`src/rtl/ifetch_pkg.sv`:
```
// Shared types and constants for the instruction fetch stage.
package ifetch_pkg;

    localparam int XLEN   = 32;
    localparam int INST_W = 32;

    localparam logic [XLEN-1:0] PC_INC = XLEN'(4);

    typedef enum logic [1:0] {
        IDLE  = 2'd0,
        RUN   = 2'd1,
        FLUSH = 2'd2
    } state_e;

endpackage

```
`src/rtl/ifetch_fifo.sv`:
```
// Small circular FIFO with push, pop and flush; carries {pc, inst} by default.
module ifetch_fifo import ifetch_pkg::*; #(
    parameter int DEPTH = 2,
    parameter int WIDTH = XLEN + INST_W
) (
    input  logic                   clock,
    input  logic                   resetn,
    input  logic                   flush_i,
    input  logic                   push_i,
    input  logic [WIDTH-1:0]       data_i,
    input  logic                   pop_i,
    output logic [WIDTH-1:0]       data_o,
    output logic [$clog2(DEPTH):0] count_o
);

    localparam int AW = $clog2(DEPTH);
    localparam int CW = AW + 1;

    logic [WIDTH-1:0] mem_q [DEPTH];
    logic [AW-1:0]    wr_ptr_q;
    logic [AW-1:0]    rd_ptr_q;
    logic [CW-1:0]    count_q;

    // DEPTH is a power of two, so the pointers wrap at DEPTH on their own.
    // NOTE: state registers use non-blocking assignments so every flop samples pre-edge values.
    always_ff @(posedge clock or negedge resetn) begin
        if (!resetn) begin
            wr_ptr_q <= '0;
            rd_ptr_q <= '0;
            count_q  <= '0;
        end else if (flush_i) begin
            wr_ptr_q <= '0;
            rd_ptr_q <= '0;
            count_q  <= '0;
        end else begin
            if (push_i) wr_ptr_q <= wr_ptr_q + AW'(1);
            if (pop_i)  rd_ptr_q <= rd_ptr_q + AW'(1);
            count_q <= count_q + CW'(push_i) - CW'(pop_i);
        end
    end

    // NOTE: storage is not reset; the head is forced to zero while empty instead.
    always_ff @(posedge clock) begin
        if (push_i && !flush_i) mem_q[wr_ptr_q] <= data_i;
    end

    assign data_o  = (count_q != '0) ? mem_q[rd_ptr_q] : '0;
    assign count_o = count_q;

endmodule

```
`src/rtl/ifetch_unit.sv`:
```
// IF stage: owns the PC, streams word reads to imem, buffers {pc, inst} for decode.
// Optional `define IFETCH_STATS_EN adds fetch_cnt/redirect_cnt counters.
module ifetch_unit import ifetch_pkg::*; #(
    parameter logic [XLEN-1:0] RESET_PC = 32'h0000_0000,
    parameter int              DEPTH    = 2
) (
    input  logic              clock,
    input  logic              resetn,
    output logic              imem_req,
    output logic [XLEN-1:0]   imem_addr,
    input  logic              imem_rvalid,
    input  logic [INST_W-1:0] imem_rdata,
    output logic [INST_W-1:0] instOut,
    output logic [XLEN-1:0]   pcOut,
    output logic              inst_valid,
    input  logic              id_ready,
    input  logic              redirect,
    input  logic [XLEN-1:0]   redirect_pc
`ifdef IFETCH_STATS_EN
    ,
    output logic [31:0]       fetch_cnt,
    output logic [31:0]       redirect_cnt
`endif
);

    localparam int             CW      = $clog2(DEPTH) + 1;
    localparam logic [CW:0]    DEPTH_W = (CW+1)'(DEPTH);

    state_e            state_q, state_d;
    logic [XLEN-1:0]   pc_q, pc_d;
    logic [CW-1:0]     kill_q, kill_d;
    logic [CW-1:0]     outstanding;
    logic [CW-1:0]     fifo_count;
    logic [CW-1:0]     pending;
    logic [CW:0]       in_use;
    logic [XLEN-1:0]   rsp_pc;
    logic [XLEN+INST_W-1:0] head;
    logic              issue, rsp_accept, rsp_drop, pop;
    logic              unused_pc_lsb;

    assign unused_pc_lsb = ^redirect_pc[1:0];

    assign inst_valid = (fifo_count != '0);
    assign pop        = inst_valid && id_ready && !redirect;
    assign pending    = kill_q + outstanding;
    assign rsp_drop   = imem_rvalid && (pending != '0);
    // A slot freed by this cycle's pop is reusable at once, which sustains one fetch per cycle.
    assign in_use     = {1'b0, outstanding} + {1'b0, fifo_count} - {{CW{1'b0}}, pop};

    always_comb begin
        // NOTE: every output of this block gets a default first so no path infers a latch.
        state_d    = state_q;
        pc_d       = pc_q;
        kill_d     = kill_q;
        issue      = 1'b0;
        rsp_accept = 1'b0;
        case (state_q)
            RUN: if (!redirect) begin
                issue      = (in_use < DEPTH_W);
                rsp_accept = imem_rvalid && (outstanding != '0);
            end
            FLUSH: if (!redirect && imem_rvalid && (kill_q != '0)) kill_d = kill_q - CW'(1);
            default: ;
        endcase
        if (redirect) begin
            pc_d   = {redirect_pc[XLEN-1:2], 2'b00};
            kill_d = pending - CW'(rsp_drop);
        end else if (issue) begin
            pc_d = pc_q + PC_INC;
        end
        if (state_q == IDLE) state_d = RUN;
        else                 state_d = (kill_d != '0) ? FLUSH : RUN;
    end

    always_ff @(posedge clock or negedge resetn) begin
        if (!resetn) begin
            state_q <= IDLE;
            pc_q    <= RESET_PC;
            kill_q  <= '0;
        end else begin
            state_q <= state_d;
            pc_q    <= pc_d;
            kill_q  <= kill_d;
        end
    end

    assign imem_req  = issue;
    assign imem_addr = pc_q;

    // Request PCs in issue order; its occupancy is the live outstanding count.
    ifetch_fifo #(.DEPTH(DEPTH), .WIDTH(XLEN)) u_pc_queue (
        .clock   (clock),
        .resetn  (resetn),
        .flush_i (redirect),
        .push_i  (issue),
        .data_i  (pc_q),
        .pop_i   (rsp_accept),
        .data_o  (rsp_pc),
        .count_o (outstanding)
    );

    ifetch_fifo #(.DEPTH(DEPTH), .WIDTH(XLEN + INST_W)) u_inst_fifo (
        .clock   (clock),
        .resetn  (resetn),
        .flush_i (redirect),
        .push_i  (rsp_accept),
        .data_i  ({rsp_pc, imem_rdata}),
        .pop_i   (pop),
        .data_o  (head),
        .count_o (fifo_count)
    );

    assign instOut = head[INST_W-1:0];
    assign pcOut   = head[XLEN+INST_W-1:INST_W];

`ifdef IFETCH_STATS_EN
    logic [31:0] fetch_cnt_q, redirect_cnt_q;

    always_ff @(posedge clock or negedge resetn) begin
        if (!resetn) begin
            fetch_cnt_q    <= '0;
            redirect_cnt_q <= '0;
        end else begin
            fetch_cnt_q    <= fetch_cnt_q + 32'(pop);
            redirect_cnt_q <= redirect_cnt_q + 32'(redirect);
        end
    end

    assign fetch_cnt    = fetch_cnt_q;
    assign redirect_cnt = redirect_cnt_q;
`endif

    rsp_expected_a: assert property (@(posedge clock) disable iff (!resetn)
        imem_rvalid |-> (pending != '0));

endmodule

```
`config.mk`:
```
export PLATFORM = asap7
export DESIGN_NAME = ifetch_unit
export DESIGN_NICKNAME = d
export VERILOG_FILES = /design/src/rtl/ifetch_pkg.sv /design/src/rtl/ifetch_fifo.sv /design/src/rtl/ifetch_unit.sv
export SDC_FILE = /design/constraint.sdc
export NUM_CORES = 1
export LEC_CHECK = 0
export BUFFER_PORTS_ARGS = -buffer_cell BUFx2_ASAP7_75t_R
export CORE_ASPECT_RATIO = 2
export CORE_MARGIN = 2
export CORE_UTILIZATION = 53
export CORNER = TC
export DETAILED_ROUTE_END_ITERATION = 6
export PLACE_DENSITY = 0.78
export SETUP_SLACK_MARGIN = 10.0
export SYNTH_ARGS = -nofsm -noshare
export SYNTH_HDL_FRONTEND = slang
export SYNTH_HIERARCHICAL = 1
export SYNTH_MINIMUM_KEEP_SIZE = 0
export SYNTH_SLANG_ARGS = --single-unit
```
`constraint.sdc`:
```
# times in ps, capacitances in fF
create_clock -name clock -period 415 [get_ports clock]
set_clock_uncertainty 5 [all_clocks]
set_input_delay 83 -clock clock [delete_from_list [all_inputs] [get_ports clock]]
set_output_delay 83 -clock clock [all_outputs]
set_load 1 [all_outputs]
```
==> summary.txt, run 1 <==
RSZ-0062 raised after global routing = false
first-pass GRT wire length = 5.28 mm
Antenna Violating Nets Remaining = 0
crit path capture type = output pin
CTS root buf = BUFx8
final core utilization = 61.0%
Crit Path Class = flop to output pin
Synth area leader = DFFHQNx1
Top FF cell, synth = DFFHQNx1
most frequent cells in the layout = DFFHQNx1, BUFx2, INVx1
CP max FO = 32
clock slew at reported path FFs = 18 ps
Max Root-Sink Buffers = 3
Slew Viols, Final = 0
critical path data required time = 327 ps
f_max = 2500 MHz
WL M4 = 360 um
synth top area cells = DFFHQNx1, DFFASRHQNx1, NOR2x1, OA211x2, AO21x1
P per Cell Area = 13,200 nW/um^2
DRC viols = 0
Routed WL per cell = 2.13 um
DRT M2 WL = 1.26 mm
Arr. time, crit path = 312 ps
actual slew at the worst max-slew pin = 219 ps
CTS Buf Count = 13
Slew headroom = 31.6%
final setup violation count = 0
wire length on M3 = 1.73 mm
hold crit path type = input port to flop
Synth top area share = 34.1%
slowest stage cell, crit path = DFFASRHQNx1
IO Pins = 167
Avg Inst Size Synth = 0.130 sq um
Diodes inserted = 0
Tcrit/Tclk final = 96.4%
total power draw = 0.00244 W
die area = 476 sq um
Ys Warns = 34
peak supply drop = 4260 uV
status = finished clean
Global Route Usage Sum = 8.33%
crit path launch type = flop
static leakage = 171 nW
gate count of the mapped netlist = 1,260
TNS Setup = 0 ps
most common cell after layout, fill and taps aside = DFFHQNx1
Pre-antenna DRT Iters = 4
Die W = 16.5 um
clock sinks = 234
htree depth = 1
DPL Wire Length = 2.38 mm
Max Cap Viol = 0
buffers added on ports = 162
final wirelength = 3.47 mm
Area Growth Syn to Fin = 12.8%
# hold bufs at CTS = 0
GRT overflow = 0
CTS tree = built
num rows = 91
initial core utilization = 54.1%
Fin. Hold Viols = 0
nets = 1,507
Tmin final = 400 ps
Vias/cell = 6.91
largest net degree at the start of global routing = 85
Cell Area, Synth = 164 sq um
worst skew pair latency = 84 ps
Cell Chain, Critical Path = BUFx3 > NAND2x1 > BUFx12 > OA211x2 > BUFx2
sequential share of the synthesized area = 43.7%
max incr delay on CP = 65 ps
fraction of registers with async set/reset = 17.9%
share of cells above drive strength 1 = 37.9%
GPL Wtd Cong = 0.568
DR vias = 11,200
Yosys reg bits = 234
core area = 304 sq um
Yosys cell types = 42
Filler cells = 1,637
vias in the first global route = 10,600
initial DRC count = 341
Die Height = 28.9 um
-- cells in the mapped netlist (all sizes together), types with 2 or more instances --
library cell,number
NOR3,3
OR4,18
AOI22,2
OR2,8
AO32,15
DFFHQN,192
OAI21,8
AO222,2
AND5,2
OA21,10
NAND2,102
INV,164
AND4,9
AND3,8
OR3,18
AO221,9
OR5,6
TIEHI,3
DFFASRHQN,42
XNOR2,11
AND2,74
AO21,222
OA211,99
NOR2,136
BUF,89
-- critical path: cells and delay by family, from the launching register on --
kind	cells	cell delay, ps
flip-flops	1	65
AO/OA/AOI/OAI	1	53
AND/OR/NAND/NOR	1	18
buffers and inverters	3	80
-- per-stage QoR --
stage / instances / area (sq um) / hold WS, ps / setup WS (ps)
final: 1627 / 185 / 16.5 / 15.0
after global routing: 1627 / 185 / 12.1 / 9.91
after CTS: 1615 / 183 / 14.0 / 10.2
after detailed placement: 1587 / 177 / 59.7 / 45.7
after global placement: 1587 / 177 / 59.5 / 50.8
after floorplan: 1304 / 166 / 56.8 / 13.0
-- where the power goes --
| group | internal, W | total (W) | switching, W |
|---|---|---|---|
| clock | 0.000219 | 0.000456 | 0.000237 |
| combinational | 0.000451 | 0.000783 | 0.000333 |
| sequential | 0.00102 | 0.00120 | 0.000180 |
| total | 0.00169 | 0.00244 | 0.000750 |
-- state kept, by name (all words and copies together), names as in the netlist, 2 cells and up --
signal	flops
u_inst_fifo/count_o	2
imem_addr	30
u_pc_queue/mem_q	64
state_q	2
kill_q	2
u_inst_fifo/mem_q	128
u_pc_queue/count_o	2
-- layer usage --
| layer | part of all wire, % | vias to the layer above | track usage [%] |
|---|---|---|---|
| M7 | 0 | - | 0 |
| M6 | 0 | 0 | 0 |
| M5 | 3.4 | 0 | 2.06 |
| M4 | 10 | 100 | 2.94 |
| M3 | 50 | 627 | 17.4 |
| M2 | 36 | 6038 | 18.1 |
| M1 | - | 4481 | - |
-- kinds of logic (layout without fill, tap and decap cells) --
logic type / after synthesis / after routing / share of synthesized area [%]
and+or+nand+nor: 384 / 384 / 21.0
AOI/OAI and AO/OA: 374 / 374 / 23.9
buffers and inverters: 253 / 394 / 10.2
DFF: 234 / 234 / 43.7
xor gates and xnor gates: 11 / 11 / 1.07
other: 4 / 48 / 0.106
-- path summary, 6_finish.rpt --
path	from	to	slack, ps	cells past startpoint
max reg2reg	u_pc_queue/count_o[0]$_DFF_PN0_	u_pc_queue/mem_q[1][10]$_DFFE_PP_	31	10
max in group asynchronous	resetn	imem_addr[7]$_DFFE_PN0P_	323	1
min in group asynchronous	resetn	kill_q[0]$_DFF_PN0_	20	1
min reg2reg	u_inst_fifo/mem_q[1][37]$_DFFE_PP_	u_inst_fifo/mem_q[1][37]$_DFFE_PP_	60	2
min	imem_rdata[1]	u_inst_fifo/mem_q[0][1]$_DFFE_PP_	16	2
max	u_inst_fifo/count_o[1]$_DFF_PN0_	pcOut[12]	15	5
-- layout make-up --
type / count / area, sq um / share of cell area, %
multi-input cells: 769 / 75.6 / 40.8
clock buffers: 17 / 4.20 / 2.27
repair buffers: 208 / 18.0 / 9.72
tie cells: 48 / 2.10 / 1.13
well taps: 182 / 5.31 / 2.86
flip-flops and latches: 234 / 71.9 / 38.8
inverters: 164 / 7.30 / 3.94
clock inverters: 5 / 0.977 / 0.527
-- what timing repair did --
action | 4_1_cts | 5_1_grt
gates resized for setup | 9 | 12
pin swaps | 0 | 2
gates cloned | 1 | 3
setup buffers | 5 | 9
setup endpoints to repair | 1 | 44
Power figures use the tool's default switching activity.
==> run 2: changes to the inputs <==
ABC_AREA = 1   (was not set)
CORE_UTILIZATION = 54   (was 53)
PLACE_DENSITY = 0.79   (was 0.78)
==> run 2 against run 1 <==
  * Cell count grew 6.9%
  * Critical path type unchanged
  * Critical endpoint is now imem_req
  * Sequential power grew 8%
  * Wire length shrank 4.9%
  * Die area increased by 7.2%
  * Global-route usage shrank 0.65 points
  * Largest cell class unchanged
  * Register-to-register slack improved by 61 ps
  * Largest power group unchanged
  * Flip-flop and latch count is the same
  * Critical path depth increased by 2
  * Sequential share of layout area fell by 3.0 points
  * Synthesized cell count is 8.7% higher
  * Non-clock buffer count decreased by 6
==> summary.txt, run 2 <==
hold crit path type = input port to flop
Filler cells = 1,745 (+6.6%)
DR vias = 11,100 (-0.93%)
Pre-antenna DRT Iters = 4 (unchanged)
Die W = 17.0 um (+3.3%)
actual slew at the worst max-slew pin = 226 ps (+7.49 ps)
htree depth = 1 (unchanged)
buffers added on ports = 162 (unchanged)
Buf/Inv on CP = 3 (unchanged)
CTS Buf Count = 13 (unchanged)
Avg Inst Size Synth = 0.133 sq um (+2.0%)
final setup violation count = 0 (unchanged)
top-count cell post-synth = NAND2x1
Global Route Usage Sum = 7.68% (-0.65 points)
Yosys reg bits = 234 (unchanged)
total power draw = 0.00262 W (+7.2%)
RSZ-0062 raised after global routing = true
max incr delay on CP = 68 ps (+3 ps)
crit path launch type = flop
Synth area leader = DFFHQNx1
CP max FO = 14 (-56%)
f_max = 2520 MHz (+0.63%)
Multi-input gate area = 91.3 sq um (+21%)
fraction of registers with async set/reset = 17.9% (unchanged)
static leakage = 174 nW (+1.4%)
gate count of the mapped netlist = 1,370 (+8.7%)
Final WS setup = 17.5 ps (+2.51 ps)
largest net degree at the start of global routing = 47 (-45%)
Crit Path Class = flop to output pin
Diodes inserted = 0 (unchanged)
P per Cell Area = 13,000 nW/um^2 (-0.98%)
Ys Warns = 34 (unchanged)
Max Root-Sink Buffers = 3 (unchanged)
max reg flops = 128 (unchanged)
vias in the first global route = 10,700 (+1.1%)
first-pass GRT wire length = 5.26 mm (-0.44%)
worst skew pair latency = 83 ps (-2 ps)
Max Cap Viol = 0 (unchanged)
clock sinks = 234 (unchanged)
synth top area cells = DFFHQNx1, NAND2x1, DFFASRHQNx1, OAI21x1, NOR2x1
Antenna Violating Nets Remaining = 0 (unchanged)
most common cell after layout, fill and taps aside = NAND2x1
Die Height = 30.0 um (+3.8%)
Reg with most FFs = u_inst_fifo/mem_q
initial DRC count = 227 (-33%)
Vias/cell = 6.41 (-7.3%)
nets = 1,611 (+6.9%)
slowest stage cell, crit path = DFFASRHQNx1
fin cells = 1,739 (+6.9%)
Slew Viols, Final = 0 (unchanged)
Routed WL per cell = 1.90 um (-11%)
Fin. Hold Viols = 0 (unchanged)
peak supply drop = 4570 uV (+7.2%)
Yosys cell types = 34 (-19%)
DPL Wire Length = 2.53 mm (+6.4%)
CTS tree = built
Cell Area, Synth = 182 sq um (+11%)
Top FF cell, synth = DFFHQNx1
Area Growth Syn to Fin = 10.0%
DRC viols = 0 (unchanged)
die area = 510 sq um (+7.2%)
# placed instances = 1,712 (+7.9%)
crit path capture type = output pin
Arr. time, crit path = 309 ps (-3 ps)
Synth top area share = 30.7% (-3.4 points)
worst slack at placement = 39.7 ps (-5.98 ps)
initial core utilization = 55.1% (+0.99 points)
most frequent cells in the layout = NAND2x1, DFFHQNx1, BUFx2
Sequential Area = 71.9 sq um (unchanged)
Fin Hold WS = 14.4 ps (-2.05 ps)
share of cells above drive strength 1 = 29.7% (-8.2 points)
final wirelength = 3.30 mm (-4.9%)
status = finished clean
critical path data required time = 327 ps (about the same)
Slew headroom = 29.3% (-2.3 points)
GRT overflow = 0 (unchanged)
sequential share of the synthesized area = 39.4% (-4.3 points)
crit-path leading delay family = buffers and inverters
GPL Wtd Cong = 0.540 (-4.9%)
num rows = 95 (+4.4%)
synth cell count leaders = NAND2x1, DFFHQNx1, INVx1, NOR2x1, OAI21x1
Tcrit/Tclk final = 95.8% (-0.61 points)
Tmin final = 397 ps (-2.51 ps)
clock slew at reported path FFs = 18 ps (about the same)
core area = 331 sq um (+9.0%)
CTS root buf = BUFx8
TNS Setup = 0 ps (unchanged)
IO Pins = 167 (unchanged)
Cell Chain, Critical Path = INVx2 > OR2x6 > NOR2x2 > NAND2x2 > AOI21x1 > BUFx10 > BUFx6f
==> run 2: cell count changes after synthesis, sizes merged, moves of 17 or more <==
cell   before  now
NAND3       0   24
AO21      222  108
AOI21       1   23
OR4        18    0
XOR2        0   21
NAND2     102  276
AND2       74   38
OR3        18    1
OAI21       8  125
NOR2      136  155
==> run 2: cells by family (layout without fill, tap and decap cells) <==
group	Yosys count	count (layout)	share of synthesized area, %
flip-flops	234	234	39.4
AO/OA/AOI/OAI	358	358	21.4
XOR/XNOR	21	21	1.85
AND/OR/NAND/NOR	508	508	26.8
other	4	48	0.0959
buffers and inverters	245	380	10.5
==> run 2: power breakdown <==
group          total, W  switching [W]  internal (W)
clock network  0.000532       0.000235      0.000297
logic          0.000797       0.000406      0.000391
registers       0.00129       0.000218       0.00107
total           0.00262       0.000859       0.00176
==> run 2: what timing repair did <==
action / CTS / global route
pin swaps: 1 / 1
cloned: 0 / 1
gates resized for setup: 10 / 0
hold buffers: 0 / 0
endpoints found under the setup margin: 54 / 45
setup buffers: 0 / 4
==> run 2: path summary, 6_finish.rpt <==
path	endpoint	start	cells after the start	slack, ps
max	imem_req	u_pc_queue/count_o[1]$_DFF_PN0_	7	18
min	imem_addr[4]$_DFFE_PN0P_	redirect_pc[4]	3	14
max reg2reg	u_pc_queue/count_o[0]$_DFF_PN0_	u_pc_queue/count_o[1]$_DFF_PN0_	10	92
min reg2reg	u_inst_fifo/mem_q[0][40]$_DFFE_PP_	u_inst_fifo/mem_q[0][40]$_DFFE_PP_	1	47
max in group asynchronous	imem_addr[26]$_DFFE_PN0P_	resetn	1	322
min in group asynchronous	u_inst_fifo/count_o[0]$_DFF_PN0_	resetn	1	25
==> run 2: worst reg2reg max path: cells and delay by family, from the launching register on <==
kind,cells,stage delay [ps]
AOI/OAI and AO/OA,1,25
buffers and inverters,4,114
and+or+nand+nor,5,97
DFF,1,66
==> run 2: final cells by class <==
cell class | count | area share (%)
multi-input combinational | 887 | 45.5
sequential | 234 | 35.8
timing repair buffer | 202 | 8.22
inverter | 156 | 3.53
clock buffer | 18 | 2.77
tap | 190 | 2.76
tie | 48 | 1.05
clock inverter | 4 | 0.341
==> run 2: metal layers <==
metal	global-route usage (%)	vias up	routed length, um
M1	-	4646	-
M2	16.9	6005	1260
M3	16.5	451	1680
M4	2.51	39	306
M5	1.28	0	48
M6	0	0	0
M7	0	-	0
==> run 2: metrics by stage <==
stage	instance area [sq um]	utilization, %
final	201	60.6
after global routing	201	60.6
after global placement	194	58.5
after floorplan	184	-
after CTS	200	60.5
after detailed placement	194	58.5
==> run 3: changes to the inputs <==
CORE_UTILIZATION = 59   (was 54)
PLACE_DENSITY = 0.82   (was 0.79)
clock period = 440 ps   (was 415 ps; I/O delays follow)
==> run 3 against run 2 <==
  * Core utilization grew 4.4 points
  * Count of clock-buffer cells in the layout grew 1
  * First-iteration DRC count grew 41%
  * Clock power shrank 21%
==> summary.txt, run 3 (synthesized netlist as in run 2, its figures left out) <==
initial core utilization = 60.0% (+4.9 points)
Filler cells = 1,620 (-7.2%)
Reg2Reg Launch Point = u_pc_queue/count_o[0]$_DFF_PN0_
htree depth = 1 (unchanged)
Worst R2R End = u_inst_fifo/mem_q[1][20]$_DFFE_PP_
Pre-antenna DRT Iters = 4 (unchanged)
Antenna Violating Nets Remaining = 0 (unchanged)
slowest stage cell, crit path = DFFASRHQNx1
peak supply drop = 3840 uV (-16%)
first-pass GRT wire length = 5.23 mm (-0.68%)
Sequential Area = 71.9 sq um (unchanged)
total power draw = 0.00238 W (-9.2%)
clock slew at reported path FFs = 18 ps (about the same)
status = finished clean
Register-to-Register Path Depth = 6 (-4)
Tcrit/Tclk final = 92.7%
Max Cap Viol = 0 (unchanged)
num rows = 91 (-4.2%)
CTS root buf = BUFx8
# hold bufs at CTS = 0 (unchanged)
hold crit path type = input port to flop
GPL Wtd Cong = 0.547 (+1.2%)
Reg with most FFs = u_inst_fifo/mem_q
Stages on worst setup path = 4 (-3)
critical path data required time = 347 ps (+20 ps)
Buf/Inv on CP = 2 (-1)
DPL Wire Length = 2.46 mm (-2.7%)
crit-path leading delay family = flip-flops
static leakage = 168 nW (-3.4%)
CTS Buf Count = 13 (unchanged)
share of cells above drive strength 1 = 28.9% (-0.76 points)
RSZ-0062 raised after global routing = false
most common cell after layout, fill and taps aside = NAND2x1
Crit Path Class = flop to output pin
Global Route Usage Sum = 8.24% (+0.56 points)
R2R setup slack = 76 ps (-16 ps)
Die Height = 28.9 um (-3.8%)
die area = 474 sq um (-6.9%)
nets = 1,601 (-0.62%)
Multi-input gate area = 91.2 sq um (about the same)
worst skew pair latency = 80 ps (-2 ps)
Die W = 16.4 um (-3.3%)
Area Growth Syn to Fin = 8.28%
core area = 304 sq um (-8.2%)
DR vias = 11,100 (-0.80%)
Routed WL per cell = 1.87 um (-1.6%)
P per Cell Area = 12,000 nW/um^2 (-7.7%)
Fin. Hold Viols = 0 (unchanged)
crit path launch type = flop
crit path to = pcOut[6]
f_max = 2450 MHz
DRC viols = 0 (unchanged)
Slew headroom = 33.3% (+4.1 points)
CP Launch Point = u_inst_fifo/rd_ptr_q$_DFFE_PN0P_
Tmin final = 408 ps
TNS Setup = 0 ps (unchanged)
cell depth of the worst hold path = 3 (unchanged)
max reg flops = 128 (unchanged)
CTS tree = built
Arr. time, crit path = 315 ps (+6 ps)
IO Pins = 167 (unchanged)
buffers added on ports = 162 (unchanged)
max incr delay on CP = 80 ps (+12 ps)
initial DRC count = 320 (+41%)
CP max FO = 65 (+51)
GRT overflow = 0 (unchanged)
actual slew at the worst max-slew pin = 213 ps (-13.1 ps)
clock sinks = 234 (unchanged)
Vias/cell = 6.43 (+0.30%)
vias in the first global route = 10,700 (-0.037%)
largest net degree at the start of global routing = 66 (+40%)
final wirelength = 3.21 mm (-2.6%)
most frequent cells in the layout = NAND2x1, DFFHQNx1, BUFx2
final setup violation count = 0 (unchanged)
Max Root-Sink Buffers = 3 (unchanged)
crit path capture type = output pin
Diodes inserted = 0 (unchanged)
Cell Chain, Critical Path = BUFx10 > NAND2x1 > OA211x2 > BUFx2
Slew Viols, Final = 0 (unchanged)
## run 3: worst min-delay path by stage
stage,startpoint,endpoint,slack (ps)
floorplan,u_pc_queue/mem_q[0][2]$_DFFE_PP_,u_pc_queue/mem_q[0][2]$_DFFE_PP_,46
global placement,u_inst_fifo/mem_q[0][14]$_DFFE_PP_,u_inst_fifo/mem_q[0][14]$_DFFE_PP_,47
detailed placement,u_inst_fifo/mem_q[0][5]$_DFFE_PP_,u_inst_fifo/mem_q[0][5]$_DFFE_PP_,47
CTS,redirect_pc[4],imem_addr[4]$_DFFE_PN0P_,19
global route,imem_rdata[21],u_inst_fifo/mem_q[1][21]$_DFFE_PP_,19
finish,redirect_pc[4],imem_addr[4]$_DFFE_PN0P_,22
## run 3: metrics by stage
stage	setup slack [ps]	util [%]	hold slack [ps]	area, sq um	cells
2_1_floorplan	98.4	-	45.9	184	1414
3_5_place_dp	22.0	63.3	47.5	192	1696
3_3_place_gp	23.5	63.3	46.9	192	1696
5_1_grt	20.9	65.0	18.6	198	1720
6_report	31.9	65.0	21.6	198	1720
4_1_cts	17.1	64.9	19.1	197	1717
## run 3: layer usage
layer / share of wire [%] / wire [um] / GRT usage, % / vias to the layer above
M1: - / - / - / 4625
M4: 9.4 / 302 / 2.72 / 53
M2: 39 / 1240 / 18.2 / 5960
M6: 0 / 0 / 0 / 0
M5: 2.6 / 83 / 1.73 / 0
M7: 0 / 0 / 0 / -
M3: 49 / 1580 / 17.3 / 414
## run 3: where the power goes
part	internal [W]	switching, W
combinational	0.000361	0.000379
sequential	0.00101	0.000206
clock	0.000210	0.000211
total	0.00158	0.000796
## run 3: worst min-delay path: stages
cell,delay [ps]
BUFx2,16
AOI22x1,11
OAI21x1,7
## run 3: timing repair
item / in CTS / in global routing
resized for setup: 0 / 1
setup buffers: 0 / 3
setup endpoints to repair: 0 / 15
## run 3: cell type report
cell class                 instances  share of cell area, %
clock inverter                     2                  0.214
tap                              182                   2.69
timing repair buffer             192                   7.63
inverter                         156                   3.57
sequential                       234                   36.4
tie                               48                   1.06
multi-input combinational        887                   46.2
clock buffer                      19                   2.24
